--- config.mk ---
export PLATFORM = ihp-sg13g2
export DESIGN_NAME = seven_seg_scan_mux
export DESIGN_NICKNAME = d
export VERILOG_FILES = /design/src/rtl/seven_seg_scan_mux.sv
export SDC_FILE = /design/constraint.sdc
export NUM_CORES = 1
export LEC_CHECK = 0
export BUFFER_PORTS_ARGS = -buffer_cell sg13g2_buf_2
export CORE_MARGIN = 20
export CORE_UTILIZATION = 64
export CTS_BUF_LIST = sg13g2_buf_8
export CTS_CLUSTER_SIZE = 8
export DETAILED_ROUTE_END_ITERATION = 7
export GPL_ROUTABILITY_DRIVEN = 0
export HOLD_SLACK_MARGIN = 0.1
export PLACE_DENSITY_LB_ADDON = 0.12
export SETUP_SLACK_MARGIN = 0.02
export SYNTH_ARGS = -nofsm -noshare
export SYNTH_HDL_FRONTEND = slang
export SYNTH_SLANG_ARGS = --single-unit
--- constraint.sdc ---
create_clock -name clk_i -period 3.56 [get_ports clk_i]
set_clock_uncertainty 0.2 [all_clocks]
set_input_delay 0.712 -clock clk_i [delete_from_list [all_inputs] [get_ports clk_i]]
set_output_delay 0.712 -clock clk_i [all_outputs]
set_load 0.005 [all_outputs]
--- src/rtl/seven_seg_scan_mux.sv ---
// N-digit time-multiplexed seven-segment driver with blanking dead-time, per-digit enable,
// leading-zero suppression, decimal points and a frame-coherent input snapshot.
module seven_seg_scan_mux #(
   parameter int unsigned NUM_DIGITS   = 4,
   parameter int unsigned ON_CYCLES    = 24000,
   parameter int unsigned BLANK_CYCLES = 240
) (
   input  logic                          clk_i,
   input  logic                          reset_i,
   input  logic [4*NUM_DIGITS-1:0]       digits_i,
   input  logic [NUM_DIGITS-1:0]         dp_in_i,
   input  logic [NUM_DIGITS-1:0]         digit_en_i,
   input  logic                          lz_suppress_i,
   output logic [6:0]                    seg_o,
   output logic                          dp_o,
   output logic [NUM_DIGITS-1:0]         select_o,
   output logic [$clog2(NUM_DIGITS)-1:0] digit_idx_o,
   output logic                          frame_tick_o
);

   localparam int unsigned IdxW   = $clog2(NUM_DIGITS);
   localparam int unsigned CntMax = (ON_CYCLES > BLANK_CYCLES) ? ON_CYCLES : BLANK_CYCLES;
   localparam int unsigned CntW   = $clog2(CntMax + 1);
   localparam bit          HasBlank = (BLANK_CYCLES != 0);

   localparam logic [CntW-1:0] OnLast    = CntW'(ON_CYCLES - 1);
   localparam logic [CntW-1:0] BlankLast = HasBlank ? CntW'(BLANK_CYCLES - 1) : '0;
   localparam logic [IdxW-1:0] IdxLast   = IdxW'(NUM_DIGITS - 1);

   typedef enum logic {StBlank, StOn} state_e;

   state_e                  state_q, state_d;
   logic [CntW-1:0]         cnt_q, cnt_d;
   logic [IdxW-1:0]         idx_q, idx_d;
   logic                    primed_q;
   logic                    capture;

   logic [4*NUM_DIGITS-1:0] snap_dig_q, snap_dig_d;
   logic [NUM_DIGITS-1:0]   snap_dp_q, snap_dp_d;
   logic [NUM_DIGITS-1:0]   snap_en_q, snap_en_d;
   logic                    snap_lz_q, snap_lz_d;

   logic [NUM_DIGITS-1:0]   sel_q, sel_d;
   logic [6:0]              seg_q, seg_d;
   logic                    dp_q, dp_d;
   logic                    tick_q;

   logic [NUM_DIGITS-1:0]   supp;
   logic                    run;
   logic [3:0]              nib;

   function automatic logic [6:0] hex_to_seg(input logic [3:0] v);
      logic [6:0] s;
      case (v)
         4'h0: s = 7'b1000000;
         4'h1: s = 7'b1111001;
         4'h2: s = 7'b0100100;
         4'h3: s = 7'b0110000;
         4'h4: s = 7'b0011001;
         4'h5: s = 7'b0010010;
         4'h6: s = 7'b0000010;
         4'h7: s = 7'b1111000;
         4'h8: s = 7'b0000000;
         4'h9: s = 7'b0010000;
         4'hA: s = 7'b0001000;
         4'hB: s = 7'b0000011;
         4'hC: s = 7'b1000110;
         4'hD: s = 7'b0100001;
         4'hE: s = 7'b0000110;
         default: s = 7'b0001110;
      endcase
      return s;
   endfunction

   // The first edge after reset only primes the snapshot; the frame starts right after it.
   always_comb begin
      state_d = state_q;
      cnt_d   = cnt_q;
      idx_d   = idx_q;
      capture = 1'b0;
      if (!primed_q) begin
         capture = 1'b1;
         state_d = HasBlank ? StBlank : StOn;
         cnt_d   = '0;
      end else begin
         case (state_q)
            StBlank: begin
               if (cnt_q == BlankLast) begin
                  state_d = StOn;
                  cnt_d   = '0;
               end else begin
                  cnt_d = cnt_q + 1'b1;
               end
            end
            StOn: begin
               if (cnt_q == OnLast) begin
                  state_d = HasBlank ? StBlank : StOn;
                  cnt_d   = '0;
                  if (idx_q == IdxLast) begin
                     idx_d   = '0;
                     capture = 1'b1;
                  end else begin
                     idx_d = idx_q + 1'b1;
                  end
               end else begin
                  cnt_d = cnt_q + 1'b1;
               end
            end
            default: state_d = StBlank;
         endcase
      end
   end

   always_comb begin
      snap_dig_d = snap_dig_q;
      snap_dp_d  = snap_dp_q;
      snap_en_d  = snap_en_q;
      snap_lz_d  = snap_lz_q;
      if (capture) begin
         snap_dig_d = digits_i;
         snap_dp_d  = dp_in_i;
         snap_en_d  = digit_en_i;
         snap_lz_d  = lz_suppress_i;
      end
   end

   // Outputs are computed from next-state values so the registered pins line up with the slot.
   always_comb begin
      supp = '0;
      run  = snap_lz_d;
      for (int i = int'(NUM_DIGITS) - 1; i >= 1; i--) begin
         if (snap_en_d[i] && (snap_dig_d[4*i +: 4] != 4'h0)) run = 1'b0;
         supp[i] = run;
      end
      nib   = snap_dig_d[{idx_d, 2'b00} +: 4];
      sel_d = '1;
      seg_d = 7'b1111111;
      dp_d  = 1'b1;
      if (state_d == StOn && snap_en_d[idx_d]) begin
         sel_d[idx_d] = 1'b0;
         dp_d         = ~snap_dp_d[idx_d];
         if (!supp[idx_d]) seg_d = hex_to_seg(nib);
      end
   end

   always_ff @(posedge clk_i) begin
      if (reset_i) begin
         state_q    <= StBlank;
         cnt_q      <= '0;
         idx_q      <= '0;
         primed_q   <= 1'b0;
         snap_dig_q <= '0;
         snap_dp_q  <= '0;
         snap_en_q  <= '0;
         snap_lz_q  <= 1'b0;
         sel_q      <= '1;
         seg_q      <= 7'b1111111;
         dp_q       <= 1'b1;
         tick_q     <= 1'b0;
      end else begin
         state_q    <= state_d;
         cnt_q      <= cnt_d;
         idx_q      <= idx_d;
         primed_q   <= 1'b1;
         snap_dig_q <= snap_dig_d;
         snap_dp_q  <= snap_dp_d;
         snap_en_q  <= snap_en_d;
         snap_lz_q  <= snap_lz_d;
         sel_q      <= sel_d;
         seg_q      <= seg_d;
         dp_q       <= dp_d;
         tick_q     <= capture;
      end
   end

   assign seg_o        = seg_q;
   assign dp_o         = dp_q;
   assign select_o     = sel_q;
   assign digit_idx_o  = idx_q;
   assign frame_tick_o = tick_q;

endmodule

==> results of run 1 <==
## synthesized netlist by cell type
cell type	number
nor2_1	34
nor4_2	3
or3_1	4
nand2_1	36
a21o_1	2
nand3b_1	2
tiehi	1
nor2b_2	1
mux2_2	1
and4_1	6
nand4_1	20
nand3_1	22
and3_1	1
buf_4	2
inv_1	5
nor3_1	7
nor4_1	3
mux2_1	13
o21ai_1	25
xnor2_1	6
or4_1	7
a21oi_1	14
nand2b_1	9
buf_2	7
dfrbpq_1	57
a221oi_1	2
and2_1	39
a22oi_1	17
or2_1	1
buf_1	14
xor2_1	11
nor2b_1	5
## how the worst max path moves through the flow
| stage | slack [ps] | end | depth (start not counted) |
|---|---|---|---|
| 2_1_floorplan | 1470 | seg_o[0] | 12 |
| 6_report | 690 | seg_o[2] | 10 |
| 3_5_place_dp | 750 | seg_o[2] | 10 |
| 4_1_cts | 730 | seg_o[2] | 10 |
| 3_3_place_gp | 900 | seg_o[1] | 10 |
| 5_1_grt | 510 | seg_o[2] | 10 |
## final cells by class
class / count / share of cell area, %
clock buffer: 17 / 5.58
clock inverter: 7 / 0.530
inverter: 5 / 0.379
multi-input combinational: 291 / 41.2
sequential: 57 / 38.8
tie: 57 / 5.75
timing repair buffer: 66 / 7.70
## flip-flops by register name (all words and copies together), names as in the netlist
signal	cells
dp_o	1
snap_en_q	4
select_o	4
snap_dp_q	4
seg_o	7
frame_tick_o	1
snap_dig_q	16
primed_q	1
cnt_q	15
digit_idx_o	2
snap_lz_q	1
state_q	1
## power by group
group,switching [mW],internal [mW],total (mW)
Clock,0.194,0.352,0.546
Combinational,0.0659,0.0441,0.110
Sequential,0.00546,0.870,0.876
## layer usage
metal,vias to the layer above,track usage (%)
Metal2,1381,23.0
Metal3,127,14.9
Metal4,0,0.256
Metal1,1562,-
Metal5,-,0
## cells by family after synthesis
| group | Yosys count | synth area share [%] |
|---|---|---|
| AO/OA/AOI/OAI | 60 | 9.91 |
| XOR/XNOR | 17 | 4.12 |
| buffers and inverters | 28 | 3.70 |
| flip-flops | 57 | 46.7 |
| multiplexers | 14 | 4.28 |
| other | 1 | 0.121 |
| AND/OR/NAND/NOR | 200 | 31.2 |
## worst min-delay path: stages, from the launching register on
cell	delay, ps
dfrbpq_1	160
nand3_1	50
a21oi_1	60
## per-stage QoR
| step | worst slack, ps | instances |
|---|---|---|
| after detailed placement | 754 | 476 |
| after global routing | 508 | 500 |
| after global placement | 898 | 476 |
| final | 693 | 500 |
| after CTS | 730 | 500 |
| after floorplan | 1470 | 433 |
==> impl_metrics.toml, run 1 <==
[drt]
post-route-drc-count = 0
vias = 3070
final_antenna_net_count = 0
wl_per_cell_um = 24.2
dr_wl_metal4_um = 552
viasPerCell = 6.14
first_iter_violations = 259
dr_wl_metal3_um = 5430
wl_metal2_um = 6130
drt-total-wl_um = 12100
first_pass_iters = 4
routed.top_layer = "Metal4"

[hold_path]
min_path_type = "reg -> reg"
hold_path_depth = 2
min_to = "snap_dig_q[3]"
hold_start = "snap_dig_q[3]"

[yosys]
synth.avg_cell_area_um2 = 15.9
synthDistinctLibCells = 32
synth.top_cell.area_share_pct = 46.7
synth_warnings = 1
synthCells = 377
yosys-top-cells-area = "dfrbpq_1 (47%), and2_1 (5.9%), nand2_1 (4.4%)"
syn-cell-area_um2 = 5980
ys_seq_area_share_pct = 46.7
yosysTopAreaCell = "dfrbpq_1"
ys_seq_elements = 57

[power]
power_density_nw_per_um2 = 213
ir_drop_uv = 1630
p_leak_nw = 139
design_power_total_mw = 1.53

[critical_path]
critPathMaxFanout = 8
max_stage_delay_ps = 440
r2r_start = "cnt_q[0]"
worst_r2r_endpoint = "seg_o[2]"
crit_buf_inv = 1
cp.arrival_ps = 2770
startpoint = "cnt_q[0]"
crit_family = "simple AND/OR/NAND/NOR gates"
r2r_cells = 10
startpoint_type = "flop"
crit_path_end_kind = "flop"
crit_top_cell = "nand2_1"
slowest_stage = "a221oi_1"
crit_type = "reg -> reg"
worstPathRequired_ps = 3460
crit_chain = "and4_1 > nor2b_2 > nand3_1 > nand2_1 > buf_1 > mux2_1 > a22oi_1 > a221oi_1 > nand2_1 > or3_1"
r2r_slack_ps = 690

[global_route]
grt_max_degree = 17
grt_pass1_wl_um = 19100
grt_use_total_pct = 9.28
overflow = 0
antenna_found_initial = 0
grt_pass1_vias = 3082

[layout]
layout-drive-gt1-share_pct = 12.6
design_area_um2 = 7190
nets = 522
fin_util_pct = 82.1
regArea_um2 = 2790
multiInputGateArea_um2 = 2960
final_cell_mix = "dfrbpq_1 (57), tiehi (57), buf_2 (41)"
antenna_cells = 0
area_delta_synth_final_pct = 20.1
fillers = 358

[clock_tree]
cts.sinks = 57
holdBufCountCts = 0
cts_resized = 0
tritoncts = "done"
clkLatencyLatePin_ps = 220
cts_root_buffer = "buf_8"
max-clock-path-buffers = 2
cts_made_buffers = 17
htreeDepth = 4
cts_setup_buffers = 0
path_clk_slew_ps = 30

[place]
post_dp_cell_area_um2 = 6750
port_buffers = 41
hpwl_um = 9160

[timing]
fin_crit_sh_pct = 80.5
timing.setup.tns_ps = 0
setup_viol = 0
rsz0062_at_grt = "false"
maxSlewViolCount = 0
relSlewSlack_pct = 80.2
worstMarginPinSlew_ps = 498
max_clock_freq_mhz = 349
finalHoldViolations = 0
drv_fanout = 1
worst_hold_slack_ps = 115
period_minus_slack_ps = 2870

[status]
violations = "max-fanout violations"
status = "finished, violations left"

[job]
drv_cap = 0

[floorplan]
die_x_um = 137
n_tap_cell = 0
row_count = 24
io_pins = 42
chipHeight_um = 137
core_area_um2 = 8750
initial_utilization_pct = 68.4
fp.dieArea_um2 = 18700
Note: power is estimated with default switching activity, not from simulation.
==> inputs of run 2 (changes only) <==
--- a/config.mk
+++ b/config.mk
@@ -7,7 +7,7 @@
 export LEC_CHECK = 0
 export BUFFER_PORTS_ARGS = -buffer_cell sg13g2_buf_2
 export CORE_MARGIN = 20
-export CORE_UTILIZATION = 64
+export CORE_UTILIZATION = 60
 export CTS_BUF_LIST = sg13g2_buf_8
 export CTS_CLUSTER_SIZE = 8
 export DETAILED_ROUTE_END_ITERATION = 7
==> constraint.sdc (replaced) <==
create_clock -name clk_i -period 2.9 [get_ports clk_i]
set_clock_uncertainty 0.2 [all_clocks]
set_input_delay 0.58 -clock clk_i [delete_from_list [all_inputs] [get_ports clk_i]]
set_output_delay 0.58 -clock clk_i [all_outputs]
set_load 0.005 [all_outputs]
==> impl_metrics.toml, run 2 (synthesis gave the netlist of run 1 again) <==
[place]
post-place-ws_ps = 465
hpwl_um = 9510
port_buffers = 41

[drt]
post-route-drc-count = 0
wl_per_cell_um = 24.2
routed.top_layer = "Metal5"
viasPerCell = 6.15
first_pass_iters = 4
wl_metal2_um = 6140
vias = 3093
dr_wl_metal4_um = 618
dr_wl_metal3_um = 5370
drt-total-wl_um = 12200
final_antenna_net_count = 0
first_iter_violations = 222

[critical_path]
crit_top_cell = "buf_1"
crit_type = "reg -> reg"
max_stage_delay_ps = 270
slowest_stage = "nand4_1"
cp.arrival_ps = 2410
startpoint_type = "flop"
worstPathRequired_ps = 2800
crit_chain = "and4_1 > nor2b_2 > nand4_1 > buf_1 > mux2_2 > and2_1 > nor4_2 > buf_1 > xnor2_1 > mux2_1 > a21o_1"
r2r_start = "cnt_q[0]"
critPathMaxFanout = 8
crit_path_end_kind = "flop"
startpoint = "cnt_q[0]"

[timing]
relSlewSlack_pct = 86.2
rsz0062_at_grt = "false"
timing.setup.tns_ps = 0
drv_fanout = 1
max_clock_freq_mhz = 400
setup_slack_ps = 397
finalHoldViolations = 0
setup_viol = 0
maxSlewViolCount = 0
fin_crit_sh_pct = 86.3
worstMarginPinSlew_ps = 346
period_minus_slack_ps = 2500

[hold_path]
min_path_type = "reg -> reg"
hold_start = "cnt_q[0]"

[global_route]
grt_max_degree = 17
grt_pass1_wl_um = 19300
overflow = 0
grt_use_total_pct = 8.71
grt_pass1_vias = 3111
antenna_found_initial = 0

[clock_tree]
htreeDepth = 4
path_clk_slew_ps = 30
cts_made_buffers = 17
cts_resized = 0
max-clock-path-buffers = 2
clkLatencyLatePin_ps = 220
holdBufCountCts = 0
cts_setup_buffers = 0
tritoncts = "done"
cts_root_buffer = "buf_8"
cts.sinks = 57

[floorplan]
chipHeight_um = 140
initial_utilization_pct = 63.7
n_tap_cell = 0
die_x_um = 140
io_pins = 42
row_count = 25
core_area_um2 = 9390
fp.dieArea_um2 = 19600

[status]
violations = "max-fanout violations"
status = "finished, violations left"

[layout]
nets = 525
multiInputGateArea_um2 = 2960
regArea_um2 = 2790
final_cell_mix = "dfrbpq_1 (57), tiehi (57), buf_2 (41)"
layout-drive-gt1-share_pct = 12.5
fillers = 422
antenna_cells = 0
area_delta_synth_final_pct = 20.5
largest_reg_flops = 16
regMostFlops = "snap_dig_q"

[job]
drv_cap = 0

[power]
p_leak_nw = 175
power_density_nw_per_um2 = 260
design_power_total_mw = 1.87
ir_drop_uv = 3040
==> run 2: changes by cell type in the layout (fill, tap and decap cells not counted) <==
cell	delta
buf_1	+3
==> run 2: final timing paths <==
check	slack, ps	endpoint	cells past startpoint
worst max-delay path	400	seg_o[0]	11
worst min-delay path	110	cnt_q[0]	1
worst max register to register	400	seg_o[0]	11
worst min register to register	110	cnt_q[0]	1
==> run 2: power breakdown <==
group	switching [mW]	internal, mW
Clock	0.234	0.432
Combinational	0.0787	0.0541
Sequential	0.00694	1.07
==> run 2: final cells by class <==
type / instances / share of cell area, %
Tie cell: 57 / 5.74
Sequential cell: 57 / 38.7
Multi-Input combinational cell: 291 / 41.1
Clock inverter: 7 / 0.528
Inverter: 5 / 0.377
Clock buffer: 17 / 5.56
Timing Repair Buffer: 69 / 7.98
==> run 2: worst max-delay path, delay by kind of cell (launching register included) <==
family / cells / cell delay [ps]
and+or+nand+nor: 5 / 1010
buffers and inverters: 2 / 380
muxes: 2 / 330
DFF: 1 / 220
xor gates and xnor gates: 1 / 140
AOI/OAI and AO/OA: 1 / 100
==> run 2: metrics by stage <==
| step | area (µm²) | hold WS, ps | util, % | std cells |
|---|---|---|---|---|
| detailed placement | 6770 | 109 | 72.1 | 479 |
| global placement | 6770 | 94.9 | 72.1 | 479 |
| finish | 7210 | 112 | 76.8 | 503 |
| CTS | 7210 | 118 | 76.8 | 503 |
| global route | 7210 | 140 | 76.8 | 503 |
| floorplan | 6390 | 79.9 | - | 433 |
==> run 2: routing by layer <==
metal,vias up,GRT usage (%)
Metal1,1572,-
Metal2,1400,22.0
Metal3,119,13.8
Metal4,2,0
Metal5,-,0
==> inputs of run 3 (changes only) <==
--- a/config.mk
+++ b/config.mk
@@ -7,7 +7,7 @@
 export LEC_CHECK = 0
 export BUFFER_PORTS_ARGS = -buffer_cell sg13g2_buf_2
 export CORE_MARGIN = 20
-export CORE_UTILIZATION = 60
+export CORE_UTILIZATION = 64
 export CTS_BUF_LIST = sg13g2_buf_8
 export CTS_CLUSTER_SIZE = 8
 export DETAILED_ROUTE_END_ITERATION = 7
==> constraint.sdc (replaced) <==
create_clock -name clk_i -period 3.2 [get_ports clk_i]
set_clock_uncertainty 0.2 [all_clocks]
set_input_delay 0.64 -clock clk_i [delete_from_list [all_inputs] [get_ports clk_i]]
set_output_delay 0.64 -clock clk_i [all_outputs]
set_load 0.005 [all_outputs]
==> impl_metrics.toml, run 3 (synthesis gave the netlist of run 1 again) <==
[global_route]
grt_max_degree = 17
antenna_found_initial = 0
grt_pass1_vias = 3081
overflow = 0
grt_use_total_pct = 9.24
grt_pass1_wl_um = 18700

[clock_tree]
clkLatencyLatePin_ps = 230
cts_root_buffer = "buf_8"
htreeDepth = 4
cts_setup_buffers = 0
cts.sinks = 57
max-clock-path-buffers = 2
tritoncts = "done"
holdBufCountCts = 0
path_clk_slew_ps = 30
cts_resized = 0
cts_made_buffers = 17

[critical_path]
cp.arrival_ps = 2460
crit_top_cell = "nand4_1"
crit_family = "simple AND/OR/NAND/NOR gates"
crit_buf_inv = 1
critPathMaxFanout = 8
crit_path_end_kind = "flop"
worstPathRequired_ps = 3070
startpoint_type = "flop"
slowest_stage = "nand4_1"
crit_type = "reg -> reg"
crit_chain = "and4_1 > nor2b_2 > nand4_1 > mux2_1 > and2_1 > nor4_2 > buf_1 > nor3_1 > o21ai_1 > nand4_1"
max_stage_delay_ps = 360

[timing]
worstMarginPinSlew_ps = 341
drv_fanout = 1
maxSlewViolCount = 0
relSlewSlack_pct = 86.4
fin_crit_sh_pct = 81.0
period_minus_slack_ps = 2590
timing.setup.tns_ps = 0
max_clock_freq_mhz = 386
setup_viol = 0
rsz0062_at_grt = "false"
finalHoldViolations = 0

[power]
power_density_nw_per_um2 = 236
combPwrFrac_pct = 7.2
switchingPower_uw = 290
p_leak_nw = 138
pwr-share-seq_pct = 57.4
switching_share_pct = 17.1
p_int_mw = 1.41
clkPwrFrac_pct = 35.5
ir_drop_uv = 2300

[layout]
layout-drive-gt1-share_pct = 12.6
regMostFlops = "snap_dig_q"
fin_util_pct = 82.1
antenna_cells = 0
largest_reg_flops = 16
area_delta_synth_final_pct = 20.1
nets = 522
final_cell_mix = "dfrbpq_1 (57), tiehi (57), buf_2 (41)"

[place]
hpwl_um = 9250
port_buffers = 41

[floorplan]
initial_utilization_pct = 68.4
chipHeight_um = 137
row_count = 24
core_area_um2 = 8750
fp.dieArea_um2 = 18700
die_x_um = 137
n_tap_cell = 0
io_pins = 42

[drt]
viasPerCell = 6.11
drt-total-wl_um = 11900
post-route-drc-count = 0
final_antenna_net_count = 0
wl_per_cell_um = 23.7
first_iter_violations = 163
vias = 3054
first_pass_iters = 4

[hold_path]
min_path_type = "reg -> reg"

[job]
drv_cap = 0

[status]
violations = "max-fanout violations"
status = "finished, violations left"
[run 3: final timing paths]
kind              slack (ps)             to  cells after the start     startpoint
setup / recovery         610       seg_o[6]                     10       cnt_q[0]
hold / removal           110  snap_dig_q[3]                      2  snap_dig_q[3]
setup reg to reg         610       seg_o[6]                     10       cnt_q[0]
hold reg to reg          110  snap_dig_q[3]                      2  snap_dig_q[3]
[run 3: layer usage]
metal / wire length, µm / vias up / track usage, % / share of wire, %
Metal3: 5480 / 111 / 15.0 / 46
Metal2: 5640 / 1382 / 22.5 / 48
Metal4: 712 / 4 / 0.332 / 6.0
Metal1: - / 1557 / - / -
Metal5: 33 / - / 0 / 0.28
[run 3: power groups by stage]
stage / clock (mW) / sequential, mW / combinational, mW
after global placement: 0 / 0.981 / 0.114
after global routing: 0.642 / 0.976 / 0.132
after floorplan: 0 / 0.979 / 0.0832
after detailed placement: 0 / 0.982 / 0.117
after CTS: 0.611 / 0.975 / 0.118
final: 0.603 / 0.975 / 0.122
[run 3: worst register-to-register path, delay by kind of cell, from the launching register on]
kind | cells | stage delay [ps]
AOI/OAI and AO/OA | 1 | 110
buffers and inverters | 1 | 200
DFF | 1 | 230
muxes | 1 | 300
and+or+nand+nor | 7 | 1400
[run 3: area by class of cell]
cell class	instances	area (µm²)
clock buffer	17	401
inverter	5	27.2
sequential	57	2790
clock inverter	7	38.1
fill	365	1560
tie	57	414
multi-input combinational	291	2960
timing repair buffer	66	553
[run 3: metrics by stage]
stage                     std cells  area (µm²)  setup WS (ps)  total power, mW  hold slack [ps]
after floorplan                 433        6390           1110             1.06             79.9
after global placement          476        6750            763             1.10             95.0
after detailed placement        476        6750            699             1.10              107
after CTS                       500        7190            666             1.70              115
after global routing            500        7190            446             1.75              132
final                           500        7190            607             1.70              113
